$ cat config.mk
export PLATFORM = asap7
export DESIGN_NAME = alu4_wb_stage
export DESIGN_NICKNAME = d
export VERILOG_FILES = /design/src/rtl/alu4_pkg.sv /design/src/rtl/alu4_wb_fifo.sv /design/src/rtl/alu4_wb_stage.sv
export SDC_FILE = /design/constraint.sdc
export NUM_CORES = 1
export LEC_CHECK = 0
export BUFFER_PORTS_ARGS = -buffer_cell BUFx2_ASAP7_75t_R
export CAP_MARGIN = 20
export CORE_ASPECT_RATIO = 1.1
export CORE_UTILIZATION = 47
export CORNER = WC
export DETAILED_ROUTE_END_ITERATION = 6
export HOLD_SLACK_MARGIN = 15.0
export PLACE_DENSITY = 0.76
export SYNTH_ARGS = -nofsm -noshare
export SYNTH_HDL_FRONTEND = slang
export SYNTH_HIERARCHICAL = 1
export SYNTH_MINIMUM_KEEP_SIZE = 0
export SYNTH_SLANG_ARGS = --single-unit
$ cat constraint.sdc
# times in ps, capacitances in fF
create_clock -name clk -period 840 [get_ports clk]
set_input_delay 42 -clock clk [delete_from_list [all_inputs] [get_ports clk]]
set_output_delay 42 -clock clk [all_outputs]
set_load 2 [all_outputs]
$ cat src/rtl/alu4_pkg.sv
// Shared constants for the 4-bit ALU and its write-back stage.
package alu4_pkg;

    localparam int unsigned DATA_W  = 4;
    localparam int unsigned ENTRY_W = DATA_W + 6;

    localparam logic [2:0] OP_ADD = 3'b000;
    localparam logic [2:0] OP_SUB = 3'b001;
    localparam logic [2:0] OP_NOT = 3'b010;
    localparam logic [2:0] OP_AND = 3'b011;
    localparam logic [2:0] OP_OR  = 3'b100;
    localparam logic [2:0] OP_XOR = 3'b101;
    localparam logic [2:0] OP_SLT = 3'b110;
    localparam logic [2:0] OP_EQ  = 3'b111;

    localparam int unsigned FLAG_Z = 2;
    localparam int unsigned FLAG_V = 1;
    localparam int unsigned FLAG_C = 0;

    // Only add, sub and signed less-than produce a meaningful signed overflow.
    function automatic logic is_signed_op(input logic [2:0] op);
        return (op == OP_ADD) || (op == OP_SUB) || (op == OP_SLT);
    endfunction

endpackage

$ cat src/rtl/alu4_wb_fifo.sv
// Generic DEPTH x WIDTH FIFO with wrapping pointers and a separate occupancy count.
module alu4_wb_fifo #(
    parameter int unsigned WIDTH = 10,
    parameter int unsigned DEPTH = 2
) (
    input  logic             clk,
    input  logic             rst_n,
    input  logic             push_i,
    input  logic             pop_i,
    input  logic [WIDTH-1:0] wdata_i,
    output logic [WIDTH-1:0] rdata_o,
    output logic             full_o,
    output logic             empty_o
);

    localparam int unsigned PW = $clog2(DEPTH);
    localparam int unsigned CW = PW + 1;

    logic [WIDTH-1:0] mem_q [DEPTH];
    logic [PW-1:0]    wr_ptr_q, wr_ptr_d;
    logic [PW-1:0]    rd_ptr_q, rd_ptr_d;
    logic [CW-1:0]    count_q, count_d;
    logic             push_ok, pop_ok;

    assign full_o  = (count_q == CW'(DEPTH));
    assign empty_o = (count_q == '0);
    assign push_ok = push_i & ~full_o;
    assign pop_ok  = pop_i & ~empty_o;
    assign rdata_o = mem_q[rd_ptr_q];

    // Power-of-two depth lets the pointers wrap by plain overflow.
    always_comb begin
        wr_ptr_d = wr_ptr_q + PW'(push_ok);
        rd_ptr_d = rd_ptr_q + PW'(pop_ok);
        count_d  = count_q + CW'(push_ok) - CW'(pop_ok);
    end

    always_ff @(posedge clk or negedge rst_n) begin
        if (!rst_n) begin
            wr_ptr_q <= '0;
            rd_ptr_q <= '0;
            count_q  <= '0;
            for (int i = 0; i < int'(DEPTH); i++) begin
                mem_q[i] <= '0;
            end
        end else begin
            wr_ptr_q <= wr_ptr_d;
            rd_ptr_q <= rd_ptr_d;
            count_q  <= count_d;
            if (push_ok) begin
                mem_q[wr_ptr_q] <= wdata_i;
            end
        end
    end

endmodule

$ cat src/rtl/alu4_wb_stage.sv
// Write-back stage behind the 4-bit ALU: result FIFO, flag register, sticky overflow.
// Optional statistics counters are built when ALU4_WB_STAT_EN is defined.
module alu4_wb_stage
    import alu4_pkg::*;
#(
    parameter int unsigned W     = 4,
    parameter int unsigned DEPTH = 2
) (
    input  logic         clk,
    input  logic         rst_n,
    input  logic         in_valid,
    output logic         in_ready,
    input  logic [2:0]   in_op,
    input  logic [W-1:0] in_result,
    input  logic         in_zero,
    input  logic         in_overflow,
    input  logic         in_carry,
    output logic         out_valid,
    input  logic         out_ready,
    output logic [2:0]   out_op,
    output logic [W-1:0] out_result,
    output logic         out_zero,
    output logic         out_overflow,
    output logic         out_carry,
    output logic [2:0]   flags,
    output logic         ovf_sticky,
    input  logic         clr_sticky,
    output logic [15:0]  stat_ops,
    output logic [15:0]  stat_stall
);

    localparam int unsigned EW = W + 6;

    logic          push, pop, full, empty;
    logic [EW-1:0] wdata, rdata;
    logic [2:0]    flags_q, flags_d;
    logic          sticky_q, sticky_d;

    assign in_ready  = ~full;
    assign out_valid = ~empty;
    assign push      = in_valid & in_ready;
    assign pop       = out_valid & out_ready;

    assign wdata = {in_op, in_result, in_zero, in_overflow, in_carry};

    alu4_wb_fifo #(
        .WIDTH (EW),
        .DEPTH (DEPTH)
    ) u_fifo (
        .clk     (clk),
        .rst_n   (rst_n),
        .push_i  (push),
        .pop_i   (pop),
        .wdata_i (wdata),
        .rdata_o (rdata),
        .full_o  (full),
        .empty_o (empty)
    );

    assign out_op       = rdata[EW-1 -: 3];
    assign out_result   = rdata[W+2:3];
    assign out_zero     = rdata[FLAG_Z];
    assign out_overflow = rdata[FLAG_V];
    assign out_carry    = rdata[FLAG_C];

    // Sticky set has priority over a same-cycle clear.
    always_comb begin
        flags_d  = flags_q;
        sticky_d = sticky_q;
        if (clr_sticky) begin
            sticky_d = 1'b0;
        end
        if (push) begin
            flags_d = {in_zero, in_overflow, in_carry};
            if (in_overflow && is_signed_op(in_op)) begin
                sticky_d = 1'b1;
            end
        end
    end

    always_ff @(posedge clk or negedge rst_n) begin
        if (!rst_n) begin
            flags_q  <= '0;
            sticky_q <= 1'b0;
        end else begin
            flags_q  <= flags_d;
            sticky_q <= sticky_d;
        end
    end

    assign flags      = flags_q;
    assign ovf_sticky = sticky_q;

`ifdef ALU4_WB_STAT_EN
    logic [15:0] ops_q, ops_d;
    logic [15:0] stall_q, stall_d;

    // Saturating counters; clear beats a same-cycle increment.
    always_comb begin
        ops_d   = ops_q;
        stall_d = stall_q;
        if (clr_sticky) begin
            ops_d   = '0;
            stall_d = '0;
        end else begin
            if (push && ops_q != 16'hFFFF) begin
                ops_d = ops_q + 16'd1;
            end
            if (in_valid && !in_ready && stall_q != 16'hFFFF) begin
                stall_d = stall_q + 16'd1;
            end
        end
    end

    always_ff @(posedge clk or negedge rst_n) begin
        if (!rst_n) begin
            ops_q   <= '0;
            stall_q <= '0;
        end else begin
            ops_q   <= ops_d;
            stall_q <= stall_d;
        end
    end

    assign stat_ops   = ops_q;
    assign stat_stall = stall_q;
`else
    assign stat_ops   = '0;
    assign stat_stall = '0;
`endif

endmodule

; ---- After elaboration in Yosys (flattened, before gate mapping)
; Cells that the tools add are included.
[op_classes]
addsub = 4
multipliers = 0
div = 0
magnitude_cmp = 3
n_eq_ne = 3
shifts = 0
muxes = 9
bitwise_logic = 8
n_reduce_logical = 6
[op_table]
columns = operator, n
row1 = $mux W10, 4
row2 = $bwmux W20, 1
row3 = $demux W10 S1, 1
row4 = $and A1 B1 Y1, 4
row5 = $ge A2 B2 Y1 const B, 2
row6 = $not A1 Y2, 2
row7 = $eq A3 B1 Y1 const B, 1
row8 = $eq A3 B3 Y1 const B, 1
row9 = $logic_not A3 Y1, 1
row10 = $mux W1, 3
row11 = $add A1 B1 Y1, 2
row12 = $add A2 B1 Y2, 1
row13 = $eq A2 B2 Y1 const B, 1
row14 = $logic_and A1 B1 Y1, 2
row15 = $logic_not A2 Y1, 1
row16 = $logic_or A1 B1 Y1, 2
row17 = $lt A2 B1 Y1 const B, 1
row18 = $not A1 Y1, 2
row19 = $sub A2 B1 Y2, 1
[word_totals]
register_bits = 28
latch_bits = 0
ramBits = 0
mem_bits_ro = 0
in_bits = 15
out_inout_bits = 48
elab_cells = 40
memories = 0

; ---- Longest topological paths before layout
; Gate-level depths: netlist of the first run.
[depth]
depth_word = 6
mapped_depth = 10
mapped_depth_nobuf = 9

; ---- Cells and area by module
; The synthesis of the first run kept the hierarchy.
[modules_own_cells]
columns = mod, instances, cells_each, area_each_um2, seq_area_each_um2
row1 = alu4_wb_fifo, 1, 124, 18.050, 9.098
row2 = alu4_wb_stage, 1, 58, 5.482, 1.516

; ---- Worst setup path before layout of the first run
; Ideal clock, no wire load.
[synth_path]
path_kind = flip-flop to flip-flop
start = reg u_fifo.count_q[1]
end = reg u_fifo/mem_q[0] in the netlist's numbering
setup_ps = 34.1
t_arrival_ps = 410.6
required_ps = 805.9
setup_slack_ps = 395.3
path_stages_with_launch = 10
n_path_buf = 1
period_less_slack_ps = 444.7
cell_sequence = DFFASRHQNx1 INVx1 AND2x2 INVx4 NAND2x1 INVx1 INVx1 AO211x2 BUFx2 OA21x2
[synth_between]
elab_chain_len = 4
[synth_lines]
columns = element, line
row1 = "start, declared", alu4_wb_fifo.sv:22  ; logic [CW-1:0] count_q, count_d;
row2 = "start signal, assigned", alu4_wb_fifo.sv:49  ; count_q <= count_d;
row3 = $eq A2 B2 Y1, alu4_wb_fifo.sv:25  ; assign full_o = (count_q == CW'(DEPTH));
row4 = named net full, alu4_wb_stage.sv:34  ; logic push, pop, full, empty;
row5 = $not A1 Y1, alu4_wb_stage.sv:39  ; assign in_ready = ~full;
row6 = named net in_ready, alu4_wb_stage.sv:12  ; output logic in_ready,
row7 = $and A1 B1 Y1, alu4_wb_stage.sv:41  ; assign push = in_valid & in_ready;
row8 = named net push, alu4_wb_stage.sv:34
row9 = $and A1 B1 Y1, alu4_wb_fifo.sv:27  ; assign push_ok = push_i & ~full_o;
row10 = "end signal, assigned by index", alu4_wb_fifo.sv:51  ; mem_q[wr_ptr_q] <= wdata_i;
row11 = "end, declared", alu4_wb_fifo.sv:19  ; logic [WIDTH-1:0] mem_q [DEPTH];
; The timed path passes the listed nets, and every way through them passes these cells.
; A chain may end at the register's enable or synchronous reset.

; ---- Final worst setup path of the first run
[layout_path]
start = reg u_fifo.count_q[1]
end = reg u_fifo/mem_q[2] in the netlist's numbering
[layout_between]
elab_chain_len = 4
[layout_lines]
columns = element, line
row1 = $eq A2 B2 Y1, alu4_wb_fifo.sv:25
row2 = named net full, alu4_wb_stage.sv:34
row3 = $not A1 Y1, alu4_wb_stage.sv:39
row4 = $and A1 B1 Y1, alu4_wb_stage.sv:41
row5 = named net push, alu4_wb_stage.sv:34
row6 = $and A1 B1 Y1, alu4_wb_fifo.sv:27
; The timed path passes the listed nets, and every way through them passes these cells.

==> results of run 1 <==
-- layer usage --
| layer | up-vias | routed length, µm | GRT usage |
|---|---|---|---|
| M1 | 621 | - | - |
| M2 | 813 | 122 | 0.107 |
| M3 | 118 | 181 | 0.112 |
| M4 | 41 | 44 | 0.0220 |
| M5 | 0 | 35 | 0.0399 |
| M6 | 0 | 0 | 0 |
| M7 | - | 0 | 0 |
-- cells in the mapped netlist, types with 2 or more instances --
master       instances  area, µm²
AND2x2               4      0.350
AND3x1               3      0.262
AO21x1               8      0.700
AO21x2              10       1.02
BUFx2               35       2.55
BUFx6f               3      0.437
DFFASRHQNx1         28       10.6
INVx1               22      0.962
NAND2x1             22       1.92
NOR2x1              10      0.875
OA211x2              2      0.233
OA21x2              20       2.04
OAI21x1              2      0.233
OR2x2                2      0.175
TIEHIx1              2     0.0875
XOR2x2               2      0.321
-- state kept, by name (all words and copies together) (netlist names) --
| name | cells |
|---|---|
| u_fifo/mem_q | 20 |
| u_fifo/wr_ptr_q | 1 |
| u_fifo/rd_ptr_q | 1 |
| u_fifo/count_q | 2 |
| flags | 3 |
| ovf_sticky | 1 |
-- final cells by class --
type | count | area share
sequential | 28 | 0.369
multi-input combinational | 88 | 0.299
timing repair buffer | 53 | 0.134
tie | 60 | 0.0912
tap | 54 | 0.0547
inverter | 24 | 0.0385
clock buffer | 4 | 0.0137
-- power by group --
part / switching, µW / internal, µW
logic: 40.1 / 47.6
registers: 12.4 / 51.4
clock network: 8.54 / 6.03
-- through the flow --
stage	area (µm²)	power, µW	hold WS, ps	utilization	cells
finish	28.8	166	17.6	0.590	311
global route	28.8	173	17.0	0.590	311
CTS	28.4	167	15.1	0.582	306
detailed placement	26.8	152	84.2	0.549	285
global placement	26.8	151	83.9	0.549	285
floorplan	26.0	139	13.8	-	239
-- timing repair --
item                       CTS  global route
hold endpoints to repair    51             8
setup endpoints to repair    0             0
hold buffers                17             5
-- worst paths after layout --
kind,to,from
min in group asynchronous,u_fifo/mem_q[19]$_DFFE_PN0P_,rst_n
hold / removal,u_fifo/mem_q[0]$_DFFE_PN0P_,in_carry
setup reg to reg,u_fifo/mem_q[2]$_DFFE_PN0P_,u_fifo/count_q[1]$_DFF_PN0_
setup / recovery,u_fifo/mem_q[2]$_DFFE_PN0P_,u_fifo/count_q[1]$_DFF_PN0_
max in group asynchronous,u_fifo/count_q[0]$_DFF_PN0_,rst_n
hold reg to reg,flags[0]$_DFFE_PN0P_,flags[0]$_DFFE_PN0P_
-- worst register-to-register path, stage by stage, from the launching register on --
cell and delay, ps:
DFFASRHQNx1 117, INVx1 43, AND2x2 49, INVx4 16
NAND2x1 28, INVx1 30, INVx1 36, AO211x2 98
OA21x2 60
-- logic make-up after synthesis --
family / count (synthesis)
compound gates: 44
buf+inv: 63
flops: 28
simple gates: 42
xor+xnor: 2
other cells: 3
==> results.json, run 1 <==
{
  "status": "finished clean",
  "rsz0062_at_grt": "false",
  "whs_path_depth": 3,
  "rr_worst_depth": 8,
  "syn-instance-count": 182,
  "place.gp.congestion": 0.499,
  "clk_pin_slew_ps": 69,
  "io_pins": 63,
  "ys_seq_elements": 28,
  "irDropWorstVdd_v": 0.00131,
  "vias_per_cell": 5.12,
  "crit_path_top_delay_cell": "DFFASRHQNx1",
  "final_cell_mix": "BUFx2 (56), TIELOx1 (32), DFFASRHQNx1 (28), TIEHIx1 (28)",
  "path_depth": 8,
  "fin_setup_tns_ps": 0,
  "tightest_slew_ps": 182,
  "synthDistinctLibCells": 23,
  "nets": 273,
  "critical-path-top-delay-family": "compound AO/OA/AOI/OAI gates",
  "fmax_mhz": 2000,
  "multi_input_area_um2": 8.60,
  "cp.required_ps": 891,
  "p_per_area_nw_per_um2": 5780,
  "setup_viol": 0,
  "synthSimpleGateAreaFrac": 0.156,
  "cts_tree": "built",
  "synth_ff_type": "DFFASRHQNx1",
  "slowest_delay_ps": 117,
  "rrSetupSlack_ps": 340,
  "grt_pass1_vias": 1528,
  "postCtsSetupBuffers": 0,
  "num_antenna_cells": 0,
  "final.setup_skew_ps": 6.03,
  "critPathMostFrequentCell": "INVx1",
  "postRouteAntennaNets": 0,
  "worstPathMaxFanout": 20,
  "maxSlewViolCount": 0,
  "die_width_um": 8.75,
  "final_common_cell": "BUFx2",
  "synth_fa_ha_area_frac": 0,
  "cap_viol_max_count": 0,
  "relSlewSlack": 0.432,
  "grt_max_degree": 29,
  "post_cts_resized": 0,
  "track_usage": 0.0570,
  "crit_type": "reg -> reg",
  "avgSynthCellArea_um2": 0.129,
  "crit_path_cell_trace": "INVx1 -> AND2x2 -> INVx4 -> NAND2x1 -> INVx1 -> INVx1 -> AO211x2 -> OA21x2",
  "area_delta_synth_final_pct": 22.3,
  "numCtsBuffers": 3,
  "clock-sinks": 28,
  "synth_comb_area_leader": "compound AO/OA/AOI/OAI gates",
  "synth-async-reset-ratio": 1.00,
  "ys_warn_count": 33,
  "routedWlPerCell_um": 1.23,
  "path_buf_inv": 4,
  "drc": 0,
  "period_needed_ps": 500,
  "dp_hpwl_um": 294,
  "power_leakage_uw": 0.232,
  "initial_core_util": 0.482,
  "hold_viol": 0,
  "dp_slack_ps": 349,
  "clk_path_buf_depth": 2,
  "critPathLaunchType": "register",
  "yosysSeqAreaShare": 0.451,
  "synth_xor_area_frac": 0.0136,
  "num_rows": 27,
  "grt_pass1_wl_um": 609,
  "root_buffer": "BUFx2",
  "coreArea_um2": 48.8,
  "die_y_um": 9.42,
  "seqCellArea_um2": 10.6,
  "clock_latency_ps": 74,
  "drive_gt1_frac": 0.393,
  "arrival_ps": 551,
  "syn-cell-area_um2": 23.5,
  "die_area_um2": 82.4,
  "fin_crit_sh": 0.595,
  "vias": 1593,
  "synth_compound_area_frac": 0.196,
  "drt_iter0_drc": 11,
  "n_fill_cell": 277,
  "htree_levels": 1,
  "wl_um": 383,
  "cp-end-kind": "register",
  "grt_overflow": 0,
  "worstHoldPathType": "in -> reg",
  "port_buffers": 30,
  "firstDrtPassIters": 3,
  "fin_ws_ps": 340
}
Note: power is estimated with default switching activity, not from simulation.
==> inputs of run 2 (changes only) <==
--- a/config.mk
+++ b/config.mk
@@ -8,11 +8,11 @@
 export BUFFER_PORTS_ARGS = -buffer_cell BUFx2_ASAP7_75t_R
 export CAP_MARGIN = 20
 export CORE_ASPECT_RATIO = 1.1
-export CORE_UTILIZATION = 47
+export CORE_UTILIZATION = 46
 export CORNER = WC
 export DETAILED_ROUTE_END_ITERATION = 6
 export HOLD_SLACK_MARGIN = 15.0
-export PLACE_DENSITY = 0.76
+export PLACE_DENSITY = 0.77
 export SYNTH_ARGS = -nofsm -noshare
 export SYNTH_HDL_FRONTEND = slang
 export SYNTH_HIERARCHICAL = 1
==> constraint.sdc (replaced) <==
# times in ps, capacitances in fF
create_clock -name clk -period 440 [get_ports clk]
set_input_delay 22 -clock clk [delete_from_list [all_inputs] [get_ports clk]]
set_output_delay 22 -clock clk [all_outputs]
set_load 2 [all_outputs]
==> run 2 against run 1 <==
  * Utilization up 3.0 points
  * Wire length is 17% higher
  * Non-clock buffer count increased by 16
  * Register-to-register slack got worse by 310 ps
  * Via count increased by 7.3%
  * Critical path depth is 1 higher
  * Die area grew 1.7%
  * First-iteration DRC count up 110%
  * Clock skew fell by 0.72 ps
  * Flip-flop and latch count unchanged
  * Worst setup slack worse by 310 ps
  * Largest cell class unchanged
==> results.json, run 2 (synthesis gave the netlist of run 1 again) <==
{
  "status": "finished clean",
  "grt_util_m4": 0.0286,
  "fin_ws_ps": 28.8,
  "power_leakage_uw": 0.259,
  "dp_cells": 289,
  "stdcell_area_um2": 30.5,
  "rsz0062_at_grt": "false",
  "final.setup_skew_ps": 5.31,
  "cap_viol_max_count": 0,
  "nets": 291,
  "grt_max_degree": 29,
  "vias": 1709,
  "worstPathMaxFanout": 5,
  "fin_cells": 329,
  "fmax_mhz": 2430,
  "top_usage_layer": "M3",
  "dpl-instance-area_um2": 27.1,
  "postRouteAntennaNets": 0,
  "power_frac_comb": 0.556,
  "io_pins": 63,
  "clk_path_buf_depth": 2,
  "clock-sinks": 28,
  "intPower_uw": 210,
  "grt_pass1_vias": 1689,
  "crit_type": "reg -> reg",
  "cp-startpoint": "u_fifo/count_q[1]$_DFF_PN0_",
  "arrival_ps": 464,
  "drive_gt1_frac": 0.447,
  "relSlewSlack": 0.406,
  "maxSlewViolCount": 0,
  "clock_latency_ps": 74,
  "hold_viol": 0,
  "firstDrtPassIters": 3,
  "pwr-share-seq": 0.360,
  "crit_path_top_delay_cell": "DFFASRHQNx1",
  "final_cell_mix": "BUFx2 (69), TIELOx1 (32), DFFASRHQNx1 (28), TIEHIx1 (28), NAND2x1 (21)",
  "grt_pass1_wl_um": 725,
  "final_util": 0.620,
  "routedWlPerCell_um": 1.37,
  "rr_startpoint": "u_fifo/count_q[1]$_DFF_PN0_",
  "root_buffer": "BUFx2",
  "track_usage": 0.0660,
  "dp_hpwl_um": 304,
  "fin_crit_sh": 0.935,
  "use_m3": 0.139,
  "num_antenna_cells": 0,
  "area_delta_synth_final_pct": 29.6,
  "crit_path_cell_trace": "INVx2 -> AND2x2 -> INVx4 -> NAND2x2 -> INVx2 -> OA211x2 -> BUFx6f -> NOR2x1 -> AO21x2",
  "cts_tree": "built",
  "num_rows": 27,
  "p_clk_frac": 0.084,
  "final_common_cell": "BUFx2",
  "slowest_delay_ps": 117,
  "critPathMostFrequentCell": "INVx2",
  "tightest_slew_ps": 190,
  "swShare": 0.374,
  "htree_levels": 1,
  "wl_um": 450,
  "vias_per_cell": 5.19,
  "irDropWorstVdd_v": 0.00260,
  "grt_overflow": 0,
  "drc": 0,
  "setup_viol": 0,
  "gr-usage-m2": 0.128,
  "place.gp.congestion": 0.529,
  "worstHoldPathType": "in -> reg",
  "switching_power_uw": 125,
  "initial_core_util": 0.478,
  "die_area_um2": 83.8,
  "drt_iter0_drc": 23,
  "cp-end-kind": "register",
  "die_width_um": 8.82,
  "die_y_um": 9.50,
  "critPathLaunchType": "register",
  "largest_reg_flops": 20,
  "numCtsBuffers": 3,
  "clk_pin_slew_ps": 73,
  "coreArea_um2": 49.2,
  "dp_slack_ps": -12.9,
  "period_needed_ps": 411,
  "hold_path_startpoint": "in_overflow",
  "cp.required_ps": 493,
  "top_register": "u_fifo/mem_q",
  "p_per_area_nw_per_um2": 11000,
  "port_buffers": 30
}
run 2: worst max-delay path: cells and delay by family, from the launching register on:
| family | cells | cell delay, ps |
|---|---|---|
| flops | 1 | 117 |
| buf+inv | 4 | 97 |
| compound gates | 2 | 95 |
| simple gates | 3 | 78 |
run 2: area by class of cell:
class                      count  area, µm²
clock buffer                   4      0.394
fill                         308       18.7
inverter                      24       1.15
multi-input combinational     90       9.01
sequential                    28       10.6
tap                           54       1.57
tie                           60       2.62
timing repair buffer          69       5.13
run 2: power by group through the flow:
stage / clock network, µW / registers (µW) / logic (µW)
finish: 28.3 / 121 / 186
global route: 29.6 / 123 / 196
CTS: 28.3 / 120 / 186
detailed placement: 0 / 121 / 173
global placement: 0 / 121 / 172
floorplan: 0 / 117 / 149
run 2: metrics by stage:
step | TNS (ps) | hold slack (ps) | total power (µW)
2_1_floorplan | 0 | -6.25 | 266
3_3_place_gp | -13.6 | 63.4 | 292
3_5_place_dp | -113 | 63.2 | 294
4_1_cts | 0 | 15.3 | 335
5_1_grt | 0 | 15.0 | 348
6_report | 0 | 15.1 | 335
run 2: metal layers:
| metal | wire length, µm | part of all wire |
|---|---|---|
| M7 | 0 | 0 |
| M6 | 0 | 0 |
| M5 | 29 | 0.064 |
| M4 | 50 | 0.11 |
| M3 | 220 | 0.49 |
| M2 | 150 | 0.33 |
run 2: path summary, 6_finish.rpt:
check	cells after the start	endpoint	slack, ps
max	9	u_fifo/mem_q[19]$_DFFE_PN0P_	29
min in group asynchronous	4	ovf_sticky$_DFF_PN0_	32
max reg2reg	9	u_fifo/mem_q[19]$_DFFE_PN0P_	29
max in group asynchronous	4	u_fifo/mem_q[15]$_DFFE_PN0P_	354
min	5	u_fifo/mem_q[11]$_DFFE_PN0P_	15
min reg2reg	2	u_fifo/mem_q[1]$_DFFE_PN0P_	101
run 2: timing repair:
| item | CTS | global route |
|---|---|---|
| pin swaps | 2 | 1 |
| resized for setup | 1 | 2 |
| endpoints found under the hold margin | 52 | 0 |
| setup buffers | 3 | 1 |
| cloned | 2 | 0 |
| endpoints found under the setup margin | 12 | 15 |
| hold buffers | 30 | 0 |
==> inputs of run 3 (changes only) <==
--- a/config.mk
+++ b/config.mk
@@ -7,12 +7,14 @@
 export LEC_CHECK = 0
 export BUFFER_PORTS_ARGS = -buffer_cell BUFx2_ASAP7_75t_R
 export CAP_MARGIN = 20
+export CELL_PAD_IN_SITES_DETAIL_PLACEMENT = 0
+export CELL_PAD_IN_SITES_GLOBAL_PLACEMENT = 1
 export CORE_ASPECT_RATIO = 1.1
-export CORE_UTILIZATION = 46
+export CORE_UTILIZATION = 35
 export CORNER = WC
 export DETAILED_ROUTE_END_ITERATION = 6
 export HOLD_SLACK_MARGIN = 15.0
-export PLACE_DENSITY = 0.77
+export PLACE_DENSITY_LB_ADDON = 0.1
 export SYNTH_ARGS = -nofsm -noshare
 export SYNTH_HDL_FRONTEND = slang
 export SYNTH_HIERARCHICAL = 1
==> run 3 against run 2 <==
  * Sequential power barely moved
  * Flip-flop and latch count is the same
  * Maximum frequency shrank 4.7%
  * Combinational power shrank 3%
  * Global-route usage down 1.2 points
  * First-iteration DRC count is 43% lower
  * Critical path type unchanged
  * Largest cell class unchanged
==> results.json, run 3 (synthesis gave the netlist of run 1 again) <==
{
  "postCtsSetupBuffers": 0,
  "status": "finished clean",
  "root_buffer": "BUFx2",
  "io_pins": 63,
  "initial_core_util": 0.362,
  "fin_setup_tns_ps": 0,
  "fin_crit_sh": 0.981,
  "arrival_ps": 488,
  "tightest_slew_ps": 189,
  "die_y_um": 10.6,
  "cap_viol_max_count": 0,
  "die_width_um": 9.82,
  "setup_viol": 0,
  "drive_gt1_frac": 0.432,
  "top_layer": "M5",
  "largest_reg_flops": 20,
  "post_cts_resized": 0,
  "dr_wl_m4_um": 32,
  "multi_input_area_um2": 8.84,
  "final.setup_skew_ps": 4.24,
  "relSlewSlack": 0.409,
  "drt_iter0_drc": 13,
  "dr_wl_m3_um": 200,
  "hold_viol": 0,
  "final_cell_mix": "BUFx2 (70), TIELOx1 (32), DFFASRHQNx1 (28), TIEHIx1 (28), NAND2x1 (22)",
  "clock-sinks": 28,
  "worstPathMaxFanout": 20,
  "critPathMostFrequentCell": "NAND2x1",
  "wl_um": 451,
  "cp-end-kind": "register",
  "p_per_area_nw_per_um2": 10800,
  "coreArea_um2": 65.1,
  "wl_m2_um": 185,
  "drc": 0,
  "crit_path_cell_trace": "INVx2 -> AND2x2 -> INVx4 -> NAND2x1 -> INVx1 -> OA211x2 -> NAND2x1 -> OA21x2",
  "area_delta_synth_final_pct": 29.3,
  "rsz0062_at_grt": "true",
  "fin_cells": 335,
  "grt_max_degree": 29,
  "die_area_um2": 104,
  "numCtsBuffers": 3,
  "whs_path_depth": 4,
  "vias_per_cell": 4.97,
  "nets": 289,
  "vias": 1664,
  "top_register": "u_fifo/mem_q",
  "port_buffers": 30,
  "clk_path_buf_depth": 2,
  "place.gp.congestion": 0.510,
  "final_common_cell": "BUFx2",
  "crit_type": "reg -> reg",
  "power_leakage_uw": 0.251,
  "grt_pass1_vias": 1677,
  "slowest_delay_ps": 113,
  "htree_levels": 1,
  "worstHoldPathType": "in -> reg",
  "clk_pin_slew_ps": 78,
  "rr_worst_depth": 8,
  "clock_latency_ps": 75,
  "fmax_mhz": 2320,
  "critPathLaunchType": "register",
  "dp_hpwl_um": 304,
  "maxSlewViolCount": 0,
  "cts_tree": "built",
  "irDropWorstVdd_v": 0.00228,
  "grt_overflow": 0,
  "period_needed_ps": 432,
  "seqCellArea_um2": 10.6,
  "n_fill_cell": 403,
  "postRouteAntennaNets": 0,
  "grt_pass1_wl_um": 721,
  "cp.required_ps": 496,
  "dpl-instance-area_um2": 27.4,
  "finalHoldWorstSlack_ps": 19.0,
  "dp_cells": 297,
  "firstDrtPassIters": 2,
  "crit_path_top_delay_cell": "DFFASRHQNx1",
  "routedWlPerCell_um": 1.35,
  "stdcell_area_um2": 30.4,
  "num_antenna_cells": 0,
  "track_usage": 0.0537,
  "num_rows": 31
}
## run 3: cell type report
type                            instances  area share
Sequential cell                        28       0.349
Multi-Input combinational cell         89       0.290
Timing Repair Buffer                   68       0.165
Tie cell                               60      0.0862
Tap cell                               62      0.0594
Inverter                               24      0.0369
Clock buffer                            4      0.0129
## run 3: timing repair
action                                  CTS  global route
hold buffers                             30             3
endpoints found under the setup margin    9             2
gates cloned                              1             0
pin swaps                                 1             0
hold endpoints to repair                 53             2
## run 3: metrics by stage
step            util  total power, µW  setup slack [ps]
2_1_floorplan      -              266              4.90
3_3_place_gp   0.421              296              7.69
3_5_place_dp   0.421              296              1.51
4_1_cts        0.464              331              5.61
5_1_grt        0.468              343             -9.18
6_report       0.468              329              8.30
## run 3: power by group
| group | internal, µW | total [µW] | switching, µW |
|---|---|---|---|
| logic | 96.8 | 180 | 82.6 |
| registers | 98.2 | 120 | 21.7 |
| clock network | 11.5 | 29.3 | 17.7 |
## run 3: critical path, delay by kind of cell (launching register included)
family                 cells  cell delay [ps]
AND/OR/NAND/NOR            3               92
buffers and inverters      3               58
AO/OA/AOI/OAI              2              147
flip-flops                 1              113
## run 3: path summary, 6_finish.rpt
kind | from | endpoint | slack [ps]
max in group asynchronous | rst_n | u_fifo/count_q[1]$_DFF_PN0_ | 356
worst max register to register | u_fifo/count_q[1]$_DFF_PN0_ | u_fifo/mem_q[11]$_DFFE_PN0P_ | 8
worst min-delay path | in_carry | u_fifo/mem_q[0]$_DFFE_PN0P_ | 19
worst max-delay path | u_fifo/count_q[1]$_DFF_PN0_ | u_fifo/mem_q[11]$_DFFE_PN0P_ | 8
worst min register to register | u_fifo/mem_q[7]$_DFFE_PN0P_ | u_fifo/mem_q[7]$_DFFE_PN0P_ | 100
min in group asynchronous | rst_n | u_fifo/mem_q[19]$_DFFE_PN0P_ | 33
## run 3: per-layer routing
metal / GRT usage / vias up
M7: 0 / -
M2: 0.120 / 879
M1: - / 656
M4: 0.0178 / 40
M6: 0 / 0
M5: 0.0278 / 0
M3: 0.0990 / 89
